<file path="config.mk">
export PLATFORM = ihp-sg13g2
export DESIGN_NAME = count_stream_monitor_flat
export DESIGN_NICKNAME = d
export VERILOG_FILES = /design/src/rtl/count_stream_monitor_pkg.sv /design/src/rtl/count_stream_monitor_if.sv /design/src/rtl/count_stream_monitor_sat_counter.sv /design/src/rtl/count_stream_monitor.sv /design/src/flat_wrapper.sv
export SDC_FILE = /design/constraint.sdc
export NUM_CORES = 1
export LEC_CHECK = 0
export BUFFER_PORTS_ARGS = -buffer_cell sg13g2_buf_2
export CAP_MARGIN = 20
export CELL_PAD_IN_SITES_DETAIL_PLACEMENT = 0
export CELL_PAD_IN_SITES_GLOBAL_PLACEMENT = 1
export CORE_ASPECT_RATIO = 1.4
export CORE_MARGIN = 20
export CORE_UTILIZATION = 25
export DETAILED_ROUTE_END_ITERATION = 16
export PLACE_DENSITY = 0.55
export SLEW_MARGIN = 20
export SYNTH_ARGS = -nofsm -noshare
export SYNTH_HDL_FRONTEND = slang
export SYNTH_SLANG_ARGS = --single-unit
export TNS_END_PERCENT = 30
</file>
<file path="constraint.sdc">
create_clock -name clk -period 4.3 [get_ports clk]
set_input_delay 0.86 -clock clk [delete_from_list [all_inputs] [get_ports clk]]
set_output_delay 0.86 -clock clk [all_outputs]
set_load 0.01 [all_outputs]
</file>
<file path="src/rtl/count_stream_monitor_pkg.sv">
// Shared types and constants for the 4-bit wrap-counter stream monitor.
package count_pkg;

  localparam int NUM_W = 4;
  localparam logic [NUM_W-1:0] NUM_MAX = 4'd15;

  typedef enum logic [1:0] {
    IDLE  = 2'd0,
    PRIME = 2'd1,
    RUN   = 2'd2
  } state_t;

  function automatic logic [NUM_W-1:0] next_num(input logic [NUM_W-1:0] n);
    return n + NUM_W'(1);
  endfunction

endpackage

</file>
<file path="src/rtl/count_stream_monitor_if.sv">
// Sampled counter stream plus valid/ready statistics report.
// COUNT_STREAM_MONITOR_LAST_JUMP_EN adds the last-jump capture fields.
interface count_stream_monitor_if
  import count_pkg::*;
#(
  parameter int CNT_W = 8
);

  logic [NUM_W-1:0] number;
  logic             zero;
  logic             en;
  logic             rpt_ready;
  logic             rpt_valid;
  logic [CNT_W-1:0] rpt_wraps;
  logic [CNT_W-1:0] rpt_jumps;
  logic             rpt_zero_err;
  logic             rpt_overrun;
`ifdef COUNT_STREAM_MONITOR_LAST_JUMP_EN
  logic [NUM_W-1:0] rpt_jump_from;
  logic [NUM_W-1:0] rpt_jump_to;
`endif

  // Monitor side: consumes the stream, produces the report.
  modport master (
    input  number, zero, en, rpt_ready,
`ifdef COUNT_STREAM_MONITOR_LAST_JUMP_EN
    output rpt_jump_from, rpt_jump_to,
`endif
    output rpt_valid, rpt_wraps, rpt_jumps, rpt_zero_err, rpt_overrun
  );

  modport slave (
    output number, zero, en, rpt_ready,
`ifdef COUNT_STREAM_MONITOR_LAST_JUMP_EN
    input  rpt_jump_from, rpt_jump_to,
`endif
    input  rpt_valid, rpt_wraps, rpt_jumps, rpt_zero_err, rpt_overrun
  );

endinterface

</file>
<file path="src/rtl/count_stream_monitor_sat_counter.sv">
// Saturating event counter; count_inc is the value including this cycle's increment.
module sat_counter #(
  parameter int CNT_W = 8
) (
  input  logic             clk,
  input  logic             rst,
  input  logic             inc,
  input  logic             clr,
  output logic [CNT_W-1:0] count_inc
);

  logic [CNT_W-1:0] count_p0;

  function automatic logic [CNT_W-1:0] sat_inc(input logic [CNT_W-1:0] v, input logic step);
    if (step && (v != {CNT_W{1'b1}})) return v + CNT_W'(1);
    return v;
  endfunction

  assign count_inc = sat_inc(count_p0, inc);

  always_ff @(posedge clk) begin
    if (rst || clr) count_p0 <= '0;
    else            count_p0 <= count_inc;
  end

endmodule

</file>
<file path="src/rtl/count_stream_monitor.sv">
// Checks the wrap counter's (number, zero) stream and reports per-window statistics.
// Define COUNT_STREAM_MONITOR_LAST_JUMP_EN to also report the last jump's endpoints.
module count_stream_monitor
  import count_pkg::*;
#(
  parameter int WINDOW = 64,
  parameter int CNT_W  = 8
) (
  input logic                    clk,
  input logic                    rst,
  count_stream_monitor_if.master mon
);

  localparam int WIN_W = $clog2(WINDOW);
  localparam logic [WIN_W-1:0] WIN_LAST = WIN_W'(WINDOW - 1);

  state_t           state_q, state_nxt;
  logic [NUM_W-1:0] prev_num_p0;
  logic [WIN_W-1:0] win_cnt_p0;
  logic             zerr_p0, ovr_p0;
  logic [NUM_W-1:0] expected_num;
  logic             do_run, win_end, wrap_ev, jump_ev, zerr_ev, rpt_load, rpt_drop;
  logic [CNT_W-1:0] wraps_snap, jumps_snap;

  logic             rpt_vld_p1;
  logic [CNT_W-1:0] rpt_wraps_p1, rpt_jumps_p1;
  logic             rpt_zerr_p1, rpt_ovr_p1;

  always_ff @(posedge clk) begin
    if (rst) state_q <= IDLE;
    else     state_q <= state_nxt;
  end

  always_comb begin
    state_nxt = state_q;
    if (mon.en) begin
      case (state_q)
        IDLE:    state_nxt = PRIME;
        PRIME:   state_nxt = RUN;
        default: state_nxt = RUN;
      endcase
    end
  end

  // The enabled sample that leaves IDLE is the priming sample: it seeds prev_num
  // and opens window cycle 0 without a continuity check.
  always_comb begin
    expected_num = next_num(prev_num_p0);
    do_run       = mon.en && (state_q != IDLE);
    wrap_ev      = do_run && (mon.number == expected_num) && (prev_num_p0 == NUM_MAX);
    jump_ev      = do_run && (mon.number != expected_num);
    zerr_ev      = mon.en && (mon.zero != (mon.number == '0));
    win_end      = mon.en && (win_cnt_p0 == WIN_LAST);
    rpt_load     = win_end && (!rpt_vld_p1 || mon.rpt_ready);
    rpt_drop     = win_end && rpt_vld_p1 && !mon.rpt_ready;
  end

  sat_counter #(.CNT_W(CNT_W)) u_wraps (
    .clk(clk), .rst(rst), .inc(wrap_ev), .clr(win_end), .count_inc(wraps_snap)
  );

  sat_counter #(.CNT_W(CNT_W)) u_jumps (
    .clk(clk), .rst(rst), .inc(jump_ev), .clr(win_end), .count_inc(jumps_snap)
  );

  // Stage p0: window accumulation
  always_ff @(posedge clk) begin
    if (rst) begin
      prev_num_p0 <= '0;
      win_cnt_p0  <= '0;
      zerr_p0     <= 1'b0;
      ovr_p0      <= 1'b0;
    end else begin
      if (mon.en) begin
        prev_num_p0 <= mon.number;
        win_cnt_p0  <= win_end ? '0 : win_cnt_p0 + WIN_W'(1);
        zerr_p0     <= win_end ? 1'b0 : (zerr_p0 | zerr_ev);
      end
      if (rpt_drop)      ovr_p0 <= 1'b1;
      else if (rpt_load) ovr_p0 <= 1'b0;
    end
  end

  // Stage p1: report register, held while valid and not accepted
  always_ff @(posedge clk) begin
    if (rst) begin
      rpt_vld_p1   <= 1'b0;
      rpt_wraps_p1 <= '0;
      rpt_jumps_p1 <= '0;
      rpt_zerr_p1  <= 1'b0;
      rpt_ovr_p1   <= 1'b0;
    end else if (rpt_load) begin
      rpt_vld_p1   <= 1'b1;
      rpt_wraps_p1 <= wraps_snap;
      rpt_jumps_p1 <= jumps_snap;
      rpt_zerr_p1  <= zerr_p0 | zerr_ev;
      rpt_ovr_p1   <= ovr_p0;
    end else if (rpt_vld_p1 && mon.rpt_ready) begin
      rpt_vld_p1   <= 1'b0;
    end
  end

  assign mon.rpt_valid    = rpt_vld_p1;
  assign mon.rpt_wraps    = rpt_wraps_p1;
  assign mon.rpt_jumps    = rpt_jumps_p1;
  assign mon.rpt_zero_err = rpt_zerr_p1;
  assign mon.rpt_overrun  = rpt_ovr_p1;

`ifdef COUNT_STREAM_MONITOR_LAST_JUMP_EN
  logic [NUM_W-1:0] jfrom_p0, jto_p0, rpt_jfrom_p1, rpt_jto_p1;

  // Stage p0: last jump in the current window
  always_ff @(posedge clk) begin
    if (rst || win_end) begin
      jfrom_p0 <= '0;
      jto_p0   <= '0;
    end else if (jump_ev) begin
      jfrom_p0 <= prev_num_p0;
      jto_p0   <= mon.number;
    end
  end

  // Stage p1: jump endpoints follow the report load
  always_ff @(posedge clk) begin
    if (rst) begin
      rpt_jfrom_p1 <= '0;
      rpt_jto_p1   <= '0;
    end else if (rpt_load) begin
      rpt_jfrom_p1 <= jump_ev ? prev_num_p0 : jfrom_p0;
      rpt_jto_p1   <= jump_ev ? mon.number  : jto_p0;
    end
  end

  assign mon.rpt_jump_from = rpt_jfrom_p1;
  assign mon.rpt_jump_to   = rpt_jto_p1;
`endif

endmodule

</file>
<file path="src/flat_wrapper.sv">
// flat-port wrapper written by rule: the top's interface ports become plain ports
module count_stream_monitor_flat import count_pkg::*;
#(
  parameter int WINDOW = 64,
  parameter int CNT_W  = 8
)
  (clk, rst, mon_number, mon_zero, mon_en, mon_rpt_ready, mon_rpt_valid, mon_rpt_wraps, mon_rpt_jumps, mon_rpt_zero_err, mon_rpt_overrun);
  count_stream_monitor_if #(.CNT_W(CNT_W)) mon_i ();
  input logic clk;
  input logic rst;
  input wire logic [$bits(mon_i.number)-1:0] mon_number;
  input wire logic [$bits(mon_i.zero)-1:0] mon_zero;
  input wire logic [$bits(mon_i.en)-1:0] mon_en;
  input wire logic [$bits(mon_i.rpt_ready)-1:0] mon_rpt_ready;
  output wire logic [$bits(mon_i.rpt_valid)-1:0] mon_rpt_valid;
  output wire logic [$bits(mon_i.rpt_wraps)-1:0] mon_rpt_wraps;
  output wire logic [$bits(mon_i.rpt_jumps)-1:0] mon_rpt_jumps;
  output wire logic [$bits(mon_i.rpt_zero_err)-1:0] mon_rpt_zero_err;
  output wire logic [$bits(mon_i.rpt_overrun)-1:0] mon_rpt_overrun;
  assign mon_i.number = mon_number;
  assign mon_i.zero = mon_zero;
  assign mon_i.en = mon_en;
  assign mon_i.rpt_ready = mon_rpt_ready;
  assign mon_rpt_valid = mon_i.rpt_valid;
  assign mon_rpt_wraps = mon_i.rpt_wraps;
  assign mon_rpt_jumps = mon_i.rpt_jumps;
  assign mon_rpt_zero_err = mon_i.rpt_zero_err;
  assign mon_rpt_overrun = mon_i.rpt_overrun;
  count_stream_monitor #(.WINDOW(WINDOW), .CNT_W(CNT_W)) u_core (.clk(clk), .rst(rst), .mon(mon_i));
endmodule
</file>
# Word level (Yosys, flattened, before mapping)
# Index checks and enable logic that the tools add are counted.
[classes] add_sub_neg=4 eq_ne=7 muxes=13 n_bitwise=1 n_reduce_logical=21
[op_table] cell="2-to-1 mux 8 bit" n=4
[op_table] cell="adder 8 x 1 -> 8 bit (second input constant)" n=2
[op_table] cell="inequality test 8 bit (second input constant)" n=2
[op_table] cell="logical AND 1 bit" n=12
[op_table] cell="2-to-1 mux 1 bit" n=7
[op_table] cell="adder 6 x 1 -> 6 bit (second input constant)" n=1
[op_table] cell="== test 6 bit (second input constant)" n=1
[op_table] cell="2-to-1 mux 6 bit" n=1
[op_table] cell="nonzero test 2 bit" n=3
[op_table] cell="adder 4 x 1 -> 4 bit (second input constant)" n=1
[op_table] cell="== test 4 bit" n=1
[op_table] cell="== test 4 bit (second input constant)" n=1
[op_table] cell="zero test 4 bit" n=1
[op_table] cell="inequality test 4 bit" n=1
[op_table] cell="zero test 1 bit" n=2
[op_table] cell="zero test 2 bit" n=1
[op_table] cell="logical OR 1 bit" n=2
[op_table] cell="2-to-1 mux 2 bit" n=1
[op_table] cell="inequality test 1 bit" n=1
[op_table] cell="OR 1 bit" n=1
[word_totals] regBits=49 inputBits=9 out_inout_bits=19 wordCells=58

# Logic depth before layout (Yosys ltp)
# Gate-level depths: netlist of run 1.
[depth] word_depth=7 depth_mapped=8 depth_no_buf=6

# Hierarchy
# A second synthesis of run 1 with hierarchy kept.
[hier_totals] cells_unflattened=273 hier_area_um2=4608.6
[by_module_without_submodules] mod="count_stream_monitor" n_inst=1 cells_per_inst=163 area_each_um2=2913.9 seq_area_each_um2=1616.6
[by_module_without_submodules] mod="sat_counter" n_inst=2 cells_per_inst=55 area_each_um2=847.3 seq_area_each_um2=391.9

# Worst setup path after synthesis of run 1
# OpenSTA, ideal clock, no wires.
[synth_timing] path_kind="input to register" from="in mon_en" to="reg u_core.rpt_jumps_p1[6], in the netlist u_core.mon.rpt_jumps[6]" setup_time_ps=127 arrival_ps=1844 required_time_ps=4173 path_slack_ps=2329 stages=7 n_path_buf=1 cell_sequence="buf_8 > and4_1 > nand4_1 > nor2_2 > nand2_2 > a21o_1 > o21ai_1"
[synth_between] elab_chain_cells=5 word_cells_on_any_way=7 classes_between="mux (2); reduce/logical (5)"
[synth_rtl] item="start: declaration" line_no="flat_wrapper.sv:13" source="input wire logic [$bits(mon_i.en)-1:0] mon_en;"
[synth_rtl] item="logical AND 1 bit" line_no="count_stream_monitor.sv:49" source="do_run = mon.en && (state_q != IDLE);"
[synth_rtl] item="logical AND 1 bit" line_no="count_stream_monitor.sv:51" source="jump_ev = do_run && (mon.number != expected_num);"
[synth_rtl] item="logical AND 1 bit" line_no="count_stream_monitor_sat_counter.sv:15" source="if (step && (v != {CNT_W{1'b1}})) return v + CNT_W'(1);"
[synth_rtl] item="2-to-1 mux 1 bit" line_no="count_stream_monitor_sat_counter.sv:15"
[synth_rtl] item="2-to-1 mux 8 bit" line_no="count_stream_monitor_sat_counter.sv:16" source="return v;"
[synth_rtl] item="end signal: assignment" line_no="count_stream_monitor.sv:95" source="rpt_jumps_p1 <= jumps_snap;"
[synth_rtl] item="end: declaration" line_no="count_stream_monitor.sv:26" source="logic [CNT_W-1:0] rpt_wraps_p1, rpt_jumps_p1;"
# Parallel ways exist; a longest one is shown, timed or not.
# A chain may end at the register's enable or synchronous reset.

# Worst setup path in the final report of run 1
[layout_timing] from="in mon_number[2]" to="reg u_core.rpt_jumps_p1[1], in the netlist u_core.mon.rpt_jumps[1]"
[layout_between] elab_chain_cells=5
[layout_rtl] item="start: declaration" line_no="flat_wrapper.sv:11" source="input wire logic [$bits(mon_i.number)-1:0] mon_number;"
[layout_rtl] item="inequality test 4 bit" line_no="count_stream_monitor.sv:51"
[layout_rtl] item="logical AND 1 bit" line_no="count_stream_monitor.sv:51"
[layout_rtl] item="logical AND 1 bit" line_no="count_stream_monitor_sat_counter.sv:15"
[layout_rtl] item="2-to-1 mux 1 bit" line_no="count_stream_monitor_sat_counter.sv:15"
[layout_rtl] item="2-to-1 mux 8 bit" line_no="count_stream_monitor_sat_counter.sv:16"
# No other way between the ends.

==> flow_summary_export.csv, run 1 <==
group,metric,value,unit
sta,drv_fanout,0,
synth,syn_inst,254,
route,ant_nets,0,
worst_setup_path,worstPathRequired,4.36,ns
hold_path,min_path_cells,2,
route,wl_per_cell,22.9,um
worst_setup_path,crit_chain,"buf_2 -> nor2b_1 -> nor4_1 -> or4_1 -> a221oi_1 -> xnor2_1 -> o21ai_1",
sta,whs,0.280,ns
sta,finalSetupTns,0,ns
route,drc_errors,0,
synth,ys_seq_area_share,55.5,%
grt,grt_max_degree,9,
pwr,clkPwrFrac,29.5,%
synth,synth_top_cell_area_share,55.5,%
synth,synth_most_common_cell,"dfrbpq_1",
place,portBuffers,27,
pwr,peakVddDrop,0.00131,V
sta,clock.fmax,484,MHz
worst_setup_path,cp_data_arrival_time,2.12,ns
worst_setup_path,path_delay_family,"simple AND/OR/NAND/NOR gates",
run_status,status,"finished, final reports clean",
pwr,intPower,796,uW
grt,grtUsageTotal,3.80,%
sta,fin_crit_sh,48.0,%
clock_tree,cts_setup_buffers,0,
sta,maxSlewViolCount,0,
finish,syn_to_final_growth,19.3,%
synth,ys_ff_latch,49,
grt,grt_pass1_wl,12300,um
route,firstDrtPassIters,4,
synth,synth_area_leaders,"dfrbpq_1 (55%), a21oi_1 (4.8%), nand2_1 (4.7%)",
synth,postSynthAreaPerCell,17.0,um^2
clock_tree,cts.clk_slew.worst_paths,0.03,ns
clock_tree,cts_resized,0,
finish,final_net_count,351,
pwr,p_comb_share,3.6,%
finish,drive_gt1_share,11.0,%
pwr,power_switching,146,uW
floorplan,start_util,25.8,%
worst_setup_path,path_max_fanout,5,
synth,ys_types,28,
route,routed_wl,7940,um
synth,ys.flop_type,"dfrbpq_1",
synth,yosys-top-cells-count,"dfrbpq_1 (49), nand2_1 (28), nor2_1 (25), a21oi_1 (23), o21ai_1 (20)",
route,initialDrtViolationCount,67,
run,cap_violations,0,
sta,fin_crit,2.06,ns
place,globalplace.congestion,0.484,
hold_path,hp-class,"register to register",
synth,syn_area,4330,um^2
clock_tree,clk_path_buf_depth,2,
worst_setup_path,endpoint_kind,"register",
clock_tree,h-tree-depth,3,
clock_tree,insertion_delay,0.17,ns
worst_setup_path,cp.depth,7,
grt,grt_pass1_vias,1877,
sta,fin_skew,0.00313,ns
floorplan,io_pins,28,
route,vias,1898,
sta,hold_violations,0,
floorplan,design.core.area,16800,um^2
synth,synth_area_leader_cell,"dfrbpq_1",
floorplan,die_width,151,um
floorplan,dieArea,29600,um^2
pwr,switching_share,15.5,%
sta,tightestPinTransition,0.381,ns
synth,synth_warnings,1,
floorplan,num_rows,40,
clock_tree,numCtsBuffers,9,
pwr,total_leakage_power,734,nW
finish,num_antenna_cells,0,
pwr,powerDensity,183,nW/um^2
worst_setup_path,r2r_cells,6,
floorplan,tap_cells,0,
clock_tree,cts_root_buf,"buf_8",
route,via_per_inst,5.47,
clock_tree,postCtsHoldBufs,0,
grt,antenna_found_initial,0,
worst_setup_path,crit_buf_inv,1,
grt,gr-total-overflow,0,
clock_tree,cts_tree,"done",
sta,setup_viol,0,
worst_setup_path,slowest_stage,"a221oi_1",
floorplan,die_y,196,um
worst_setup_path,crit_path_start_kind,"input port",
sta,rsz0062_at_grt,"false",
worst_setup_path,crit_type,"input port to register",
clock_tree,cts.sinks,49,
sta,max_slew_margin,84.8,%
pwr,p_seq_share,66.8,%
place,dp_hpwl,6310,um
worst_setup_path,critical-path-max-stage-delay,0.35,ns
worst min-delay path, stage by stage (launching register included):
cell and delay (ns):
dfrbpq_1 0.18, nand2_1 0.03, o21ai_1 0.04
power by group through the flow:
stage          clock (mW)  combinational (mW)  sequential [mW]
6_report            0.278              0.0343            0.630
3_3_place_gp            0              0.0345            0.636
4_1_cts             0.291              0.0344            0.630
3_5_place_dp            0              0.0343            0.636
2_1_floorplan           0              0.0249            0.635
5_1_grt             0.307              0.0389            0.630
registers in the layout (all words and copies together) (netlist names):
signal,flops
u_core.mon.rpt_jumps,8
u_core.mon.rpt_wraps,8
u_core.u_jumps.count_p0,8
u_core.u_wraps.count_p0,8
u_core.win_cnt_p0,6
u_core.prev_num_p0,4
u_core.state_q,2
u_core.mon.rpt_overrun,1
u_core.mon.rpt_valid,1
u_core.mon.rpt_zero_err,1
u_core.ovr_p0,1
u_core.zerr_p0,1
cell usage in the layout, fill, tap and decap left out:
cell type / count
nor2_2: 1
a221oi_1: 1
dfrbpq_1: 49
nand4_1: 11
a22oi_1: 1
nand3_1: 9
tiehi: 49
a21oi_1: 23
buf_2: 27
or3_1: 2
a21o_1: 2
xor2_1: 8
and2_1: 8
or4_1: 1
nor4_1: 5
xnor2_1: 9
and4_1: 4
nand2b_1: 10
nor2_1: 25
o21ai_1: 20
nand2_2: 1
buf_8: 9
buf_1: 10
inv_1: 15
nor3_1: 8
nor2b_1: 8
and3_1: 3
nand2_1: 28
metal layers:
layer,track usage [%],wire (um),vias to the layer above,share of wire [%]
Metal2,9.88,4550,815,57
Metal3,5.69,3260,35,41
Metal1,-,-,1048,-
Metal5,0,0,-,0
Metal4,0,123,0,1.5
per-stage QoR:
step	util [%]	total power, mW	area (um^2)	setup slack [ns]	instances
finish	30.8	0.942	5160	2.24	347
global route	30.8	0.976	5160	2.12	347
CTS	30.8	0.955	5160	2.23	347
detailed placement	29.3	0.670	4910	2.03	331
global placement	29.3	0.670	4910	1.99	331
floorplan	-	0.659	4680	2.33	302
final cells by class:
class / count / area (um^2)
flip-flops and latches: 49 / 2400
fillers: 1165 / 11600
inverters: 8 / 43.5
tie cells: 49 / 356
clock inverters: 7 / 38.1
multi-input cells: 188 / 1790
repair buffers: 37 / 318
clock buffers: 9 / 212
cell families after synthesis:
logic type / Yosys count / share of synthesized area [%]
buffers and inverters: 16 / 2.89
and+or+nand+nor: 124 / 25.6
DFF: 49 / 55.5
AOI/OAI and AO/OA: 47 / 10.2
other: 1 / 0.168
xor gates and xnor gates: 17 / 5.70
path summary, 6_finish.rpt:
path	from	endpoint	slack (ns)
worst max-delay path	mon_number[2]	u_core.mon.rpt_jumps[1]	2.24
worst min-delay path	u_core.mon.rpt_wraps[6]	u_core.mon.rpt_wraps[6]	0.28
worst max register to register	u_core.win_cnt_p0[0]	u_core.u_jumps.count_p0[3]	2.80
worst min register to register	u_core.mon.rpt_wraps[6]	u_core.mon.rpt_wraps[6]	0.28
Note: power is estimated with default switching activity, not from simulation.
==> run 2, diff against run 1 <==
==> constraint.sdc (replaced) <==
create_clock -name clk -period 1.98 [get_ports clk]
set_input_delay 0.396 -clock clk [delete_from_list [all_inputs] [get_ports clk]]
set_output_delay 0.396 -clock clk [all_outputs]
set_load 0.01 [all_outputs]
==> run 2 against run 1 <==
Against the previous run:
- hold slack barely moved
- via count did not move
- global-route usage rose by 0.26 points
- count of clock-buffer cells in the layout did not move
- final cell count rose by 0.86%
- critical path depth did not move
- register-to-register slack got worse by 2.3 ns
- clock power rose by 120%
- sequential power rose by 120%
- critical endpoint is now u_core.mon.rpt_wraps[2]
- highest routed layer unchanged
==> flow_summary_export.csv, run 2 (synthesized netlist as in run 1, its figures left out) <==
group,metric,value,unit
run_status,status,"finished, final reports clean",
grt,grt_pass1_wl,13000,um
worst_setup_path,endpoint_kind,"register",
worst_setup_path,path_max_fanout,5,
route,firstDrtPassIters,4,
finish,fillers,1147,
clock_tree,cts_root_buf,"buf_8",
worst_setup_path,worstPathRequired,2.04,ns
clock_tree,cts.clk_slew.worst_paths,0.03,ns
sta,tightestPinTransition,0.338,ns
clock_tree,postCtsHoldBufs,0,
floorplan,die_width,151,um
grt,grt_max_degree,9,
finish,mostFrequentLayoutCells,"dfrbpq_1 (49), tiehi (49), nand2_1 (28)",
pwr,clkPwrFrac,29.6,%
worst_setup_path,r2r_cells,6,
worst_setup_path,r2r-start,"u_core.prev_num_p0[2]",
finish,final_core_util,30.9,%
sta,whs,0.280,ns
worst_setup_path,crit_chain,"buf_2 -> nor2b_1 -> nor4_1 -> or3_1 -> nand4_1 -> or3_1 -> nand3_1",
worst_setup_path,slowest_stage,"nor4_1",
hold_path,min_path_cells,2,
pwr,total_leakage_power,735,nW
grt,gr-total-overflow,0,
pwr,p_comb_share,3.7,%
floorplan,design.core.area,16800,um^2
route,initialDrtViolationCount,132,
clock_tree,cts_tree,"done",
route,dr_wl_metal4,99,um
sta,maxSlewViolCount,0,
sta,fin_skew,0.00260,ns
clock_tree,clk_path_buf_depth,2,
floorplan,start_util,25.8,%
clock_tree,numCtsBuffers,9,
clock_tree,insertion_delay,0.18,ns
clock_tree,cts.sinks,49,
floorplan,dieArea,29600,um^2
worst_setup_path,reg2reg_slack,0.50,ns
floorplan,tap_cells,0,
hold_path,min-delay-start,"u_core.mon.rpt_jumps[6]",
floorplan,io_pins,28,
place,globalplace.congestion,0.487,
sta,fin_crit,1.58,ns
worst_setup_path,crit_type,"input port to register",
worst_setup_path,cp_data_arrival_time,1.63,ns
place,portBuffers,27,
sta,drv_fanout,0,
pwr,p_total,2.05,mW
finish,layoutNonFillerInstCount,350,
clock_tree,cts_setup_buffers,0,
worst_setup_path,crit_path_start_kind,"input port",
route,wl_per_cell,23.5,um
sta,rsz0062_at_grt,"false",
finish,syn_to_final_growth,19.8,%
sta,finalSetupTns,0,ns
finish,fin_area,5180,um^2
place,placed_cells,334,
worst_setup_path,worstReg2RegEnd,"u_core.mon.rpt_wraps[2]",
pwr,peakVddDrop,0.00283,V
finish,drive_gt1_share,10.9,%
place,dp_hpwl,6550,um
sta,timing.final.ws_setup,0.405,ns
hold_path,hp-class,"register to register",
pwr,intPower,1.73,mW
clock_tree,cts_resized,0,
route,wl_metal3,3340,um
grt,grtUsageTotal,4.06,%
pwr,switching_share,15.6,%
pwr,power_switching,320,uW
route,drt-metal2-wl,4800,um
grt,grt_pass1_vias,1952,
floorplan,num_rows,40,
floorplan,die_y,196,um
route,via_per_inst,5.42,
finish,final_net_count,354,
sta,clock.fmax,635,MHz
run,cap_violations,0,
sta,setup_viol,0,
place,postPlaceCellArea,4930,um^2
pwr,p_seq_share,66.7,%
route,routed_wl,8230,um
pwr,powerDensity,395,nW/um^2
place,pre_cts_slack,0.228,ns
grt,antenna_found_initial,0,
clock_tree,h-tree-depth,3,
route,drc_errors,0,
sta,max_slew_margin,86.5,%
route,vias,1898,
route,ant_nets,0,
worst_setup_path,crit_top_cell,"or3_1",
finish,num_antenna_cells,0,
sta,fin_crit_sh,79.6,%
hold_path,whs_endpoint,"u_core.mon.rpt_jumps[6]",
sta,hold_violations,0,
worst_setup_path,critical-path-max-stage-delay,0.30,ns
## run 2: changes by cell type in the layout (fill, tap and decap cells not counted)
cell	previous run	this run
buf_1	10	13
## run 2: worst max-delay path, delay by kind of cell
family | cells | cell delay, ns
AND/OR/NAND/NOR | 6 | 1.16
buffers and inverters | 1 | 0.08
## run 2: final cells by class
type                    instances  area [um^2]  share of cell area, %
flip-flops and latches         49         2400                   46.3
clock buffers                   9          212                   4.10
inverters                       8         43.5                  0.840
repair buffers                 40          339                   6.55
clock inverters                 7         38.1                  0.735
multi-input cells             188         1790                   34.6
tie cells                      49          356                   6.86
## run 2: metal layers
layer,up-vias,share of wire [%],GRT usage [%]
Metal3,27,41,5.87
Metal5,-,0,0
Metal4,0,1.2,0
Metal2,812,58,10.8
Metal1,1059,-,-
## run 2: power by group through the flow
stage	logic [mW]	clock network [mW]	registers [mW]
3_5_place_dp	0.0751	0	1.38
6_report	0.0750	0.607	1.37
5_1_grt	0.0867	0.667	1.37
3_3_place_gp	0.0746	0	1.38
2_1_floorplan	0.0541	0	1.38
4_1_cts	0.0753	0.627	1.37
## run 2: worst max-delay path by stage
| stage | to | slack [ns] | from | cells after the start |
|---|---|---|---|---|
| 2_1_floorplan | u_core.mon.rpt_jumps[6] | 0.47 | mon_en | 7 |
| 3_3_place_gp | u_core.mon.rpt_jumps[1] | 0.24 | mon_number[2] | 7 |
| 3_5_place_dp | u_core.mon.rpt_jumps[1] | 0.23 | mon_number[2] | 7 |
| 4_1_cts | u_core.mon.rpt_jumps[1] | 0.42 | mon_number[2] | 7 |
| 5_1_grt | u_core.mon.rpt_jumps[1] | 0.28 | mon_number[2] | 7 |
| 6_report | u_core.mon.rpt_wraps[2] | 0.40 | mon_number[2] | 7 |
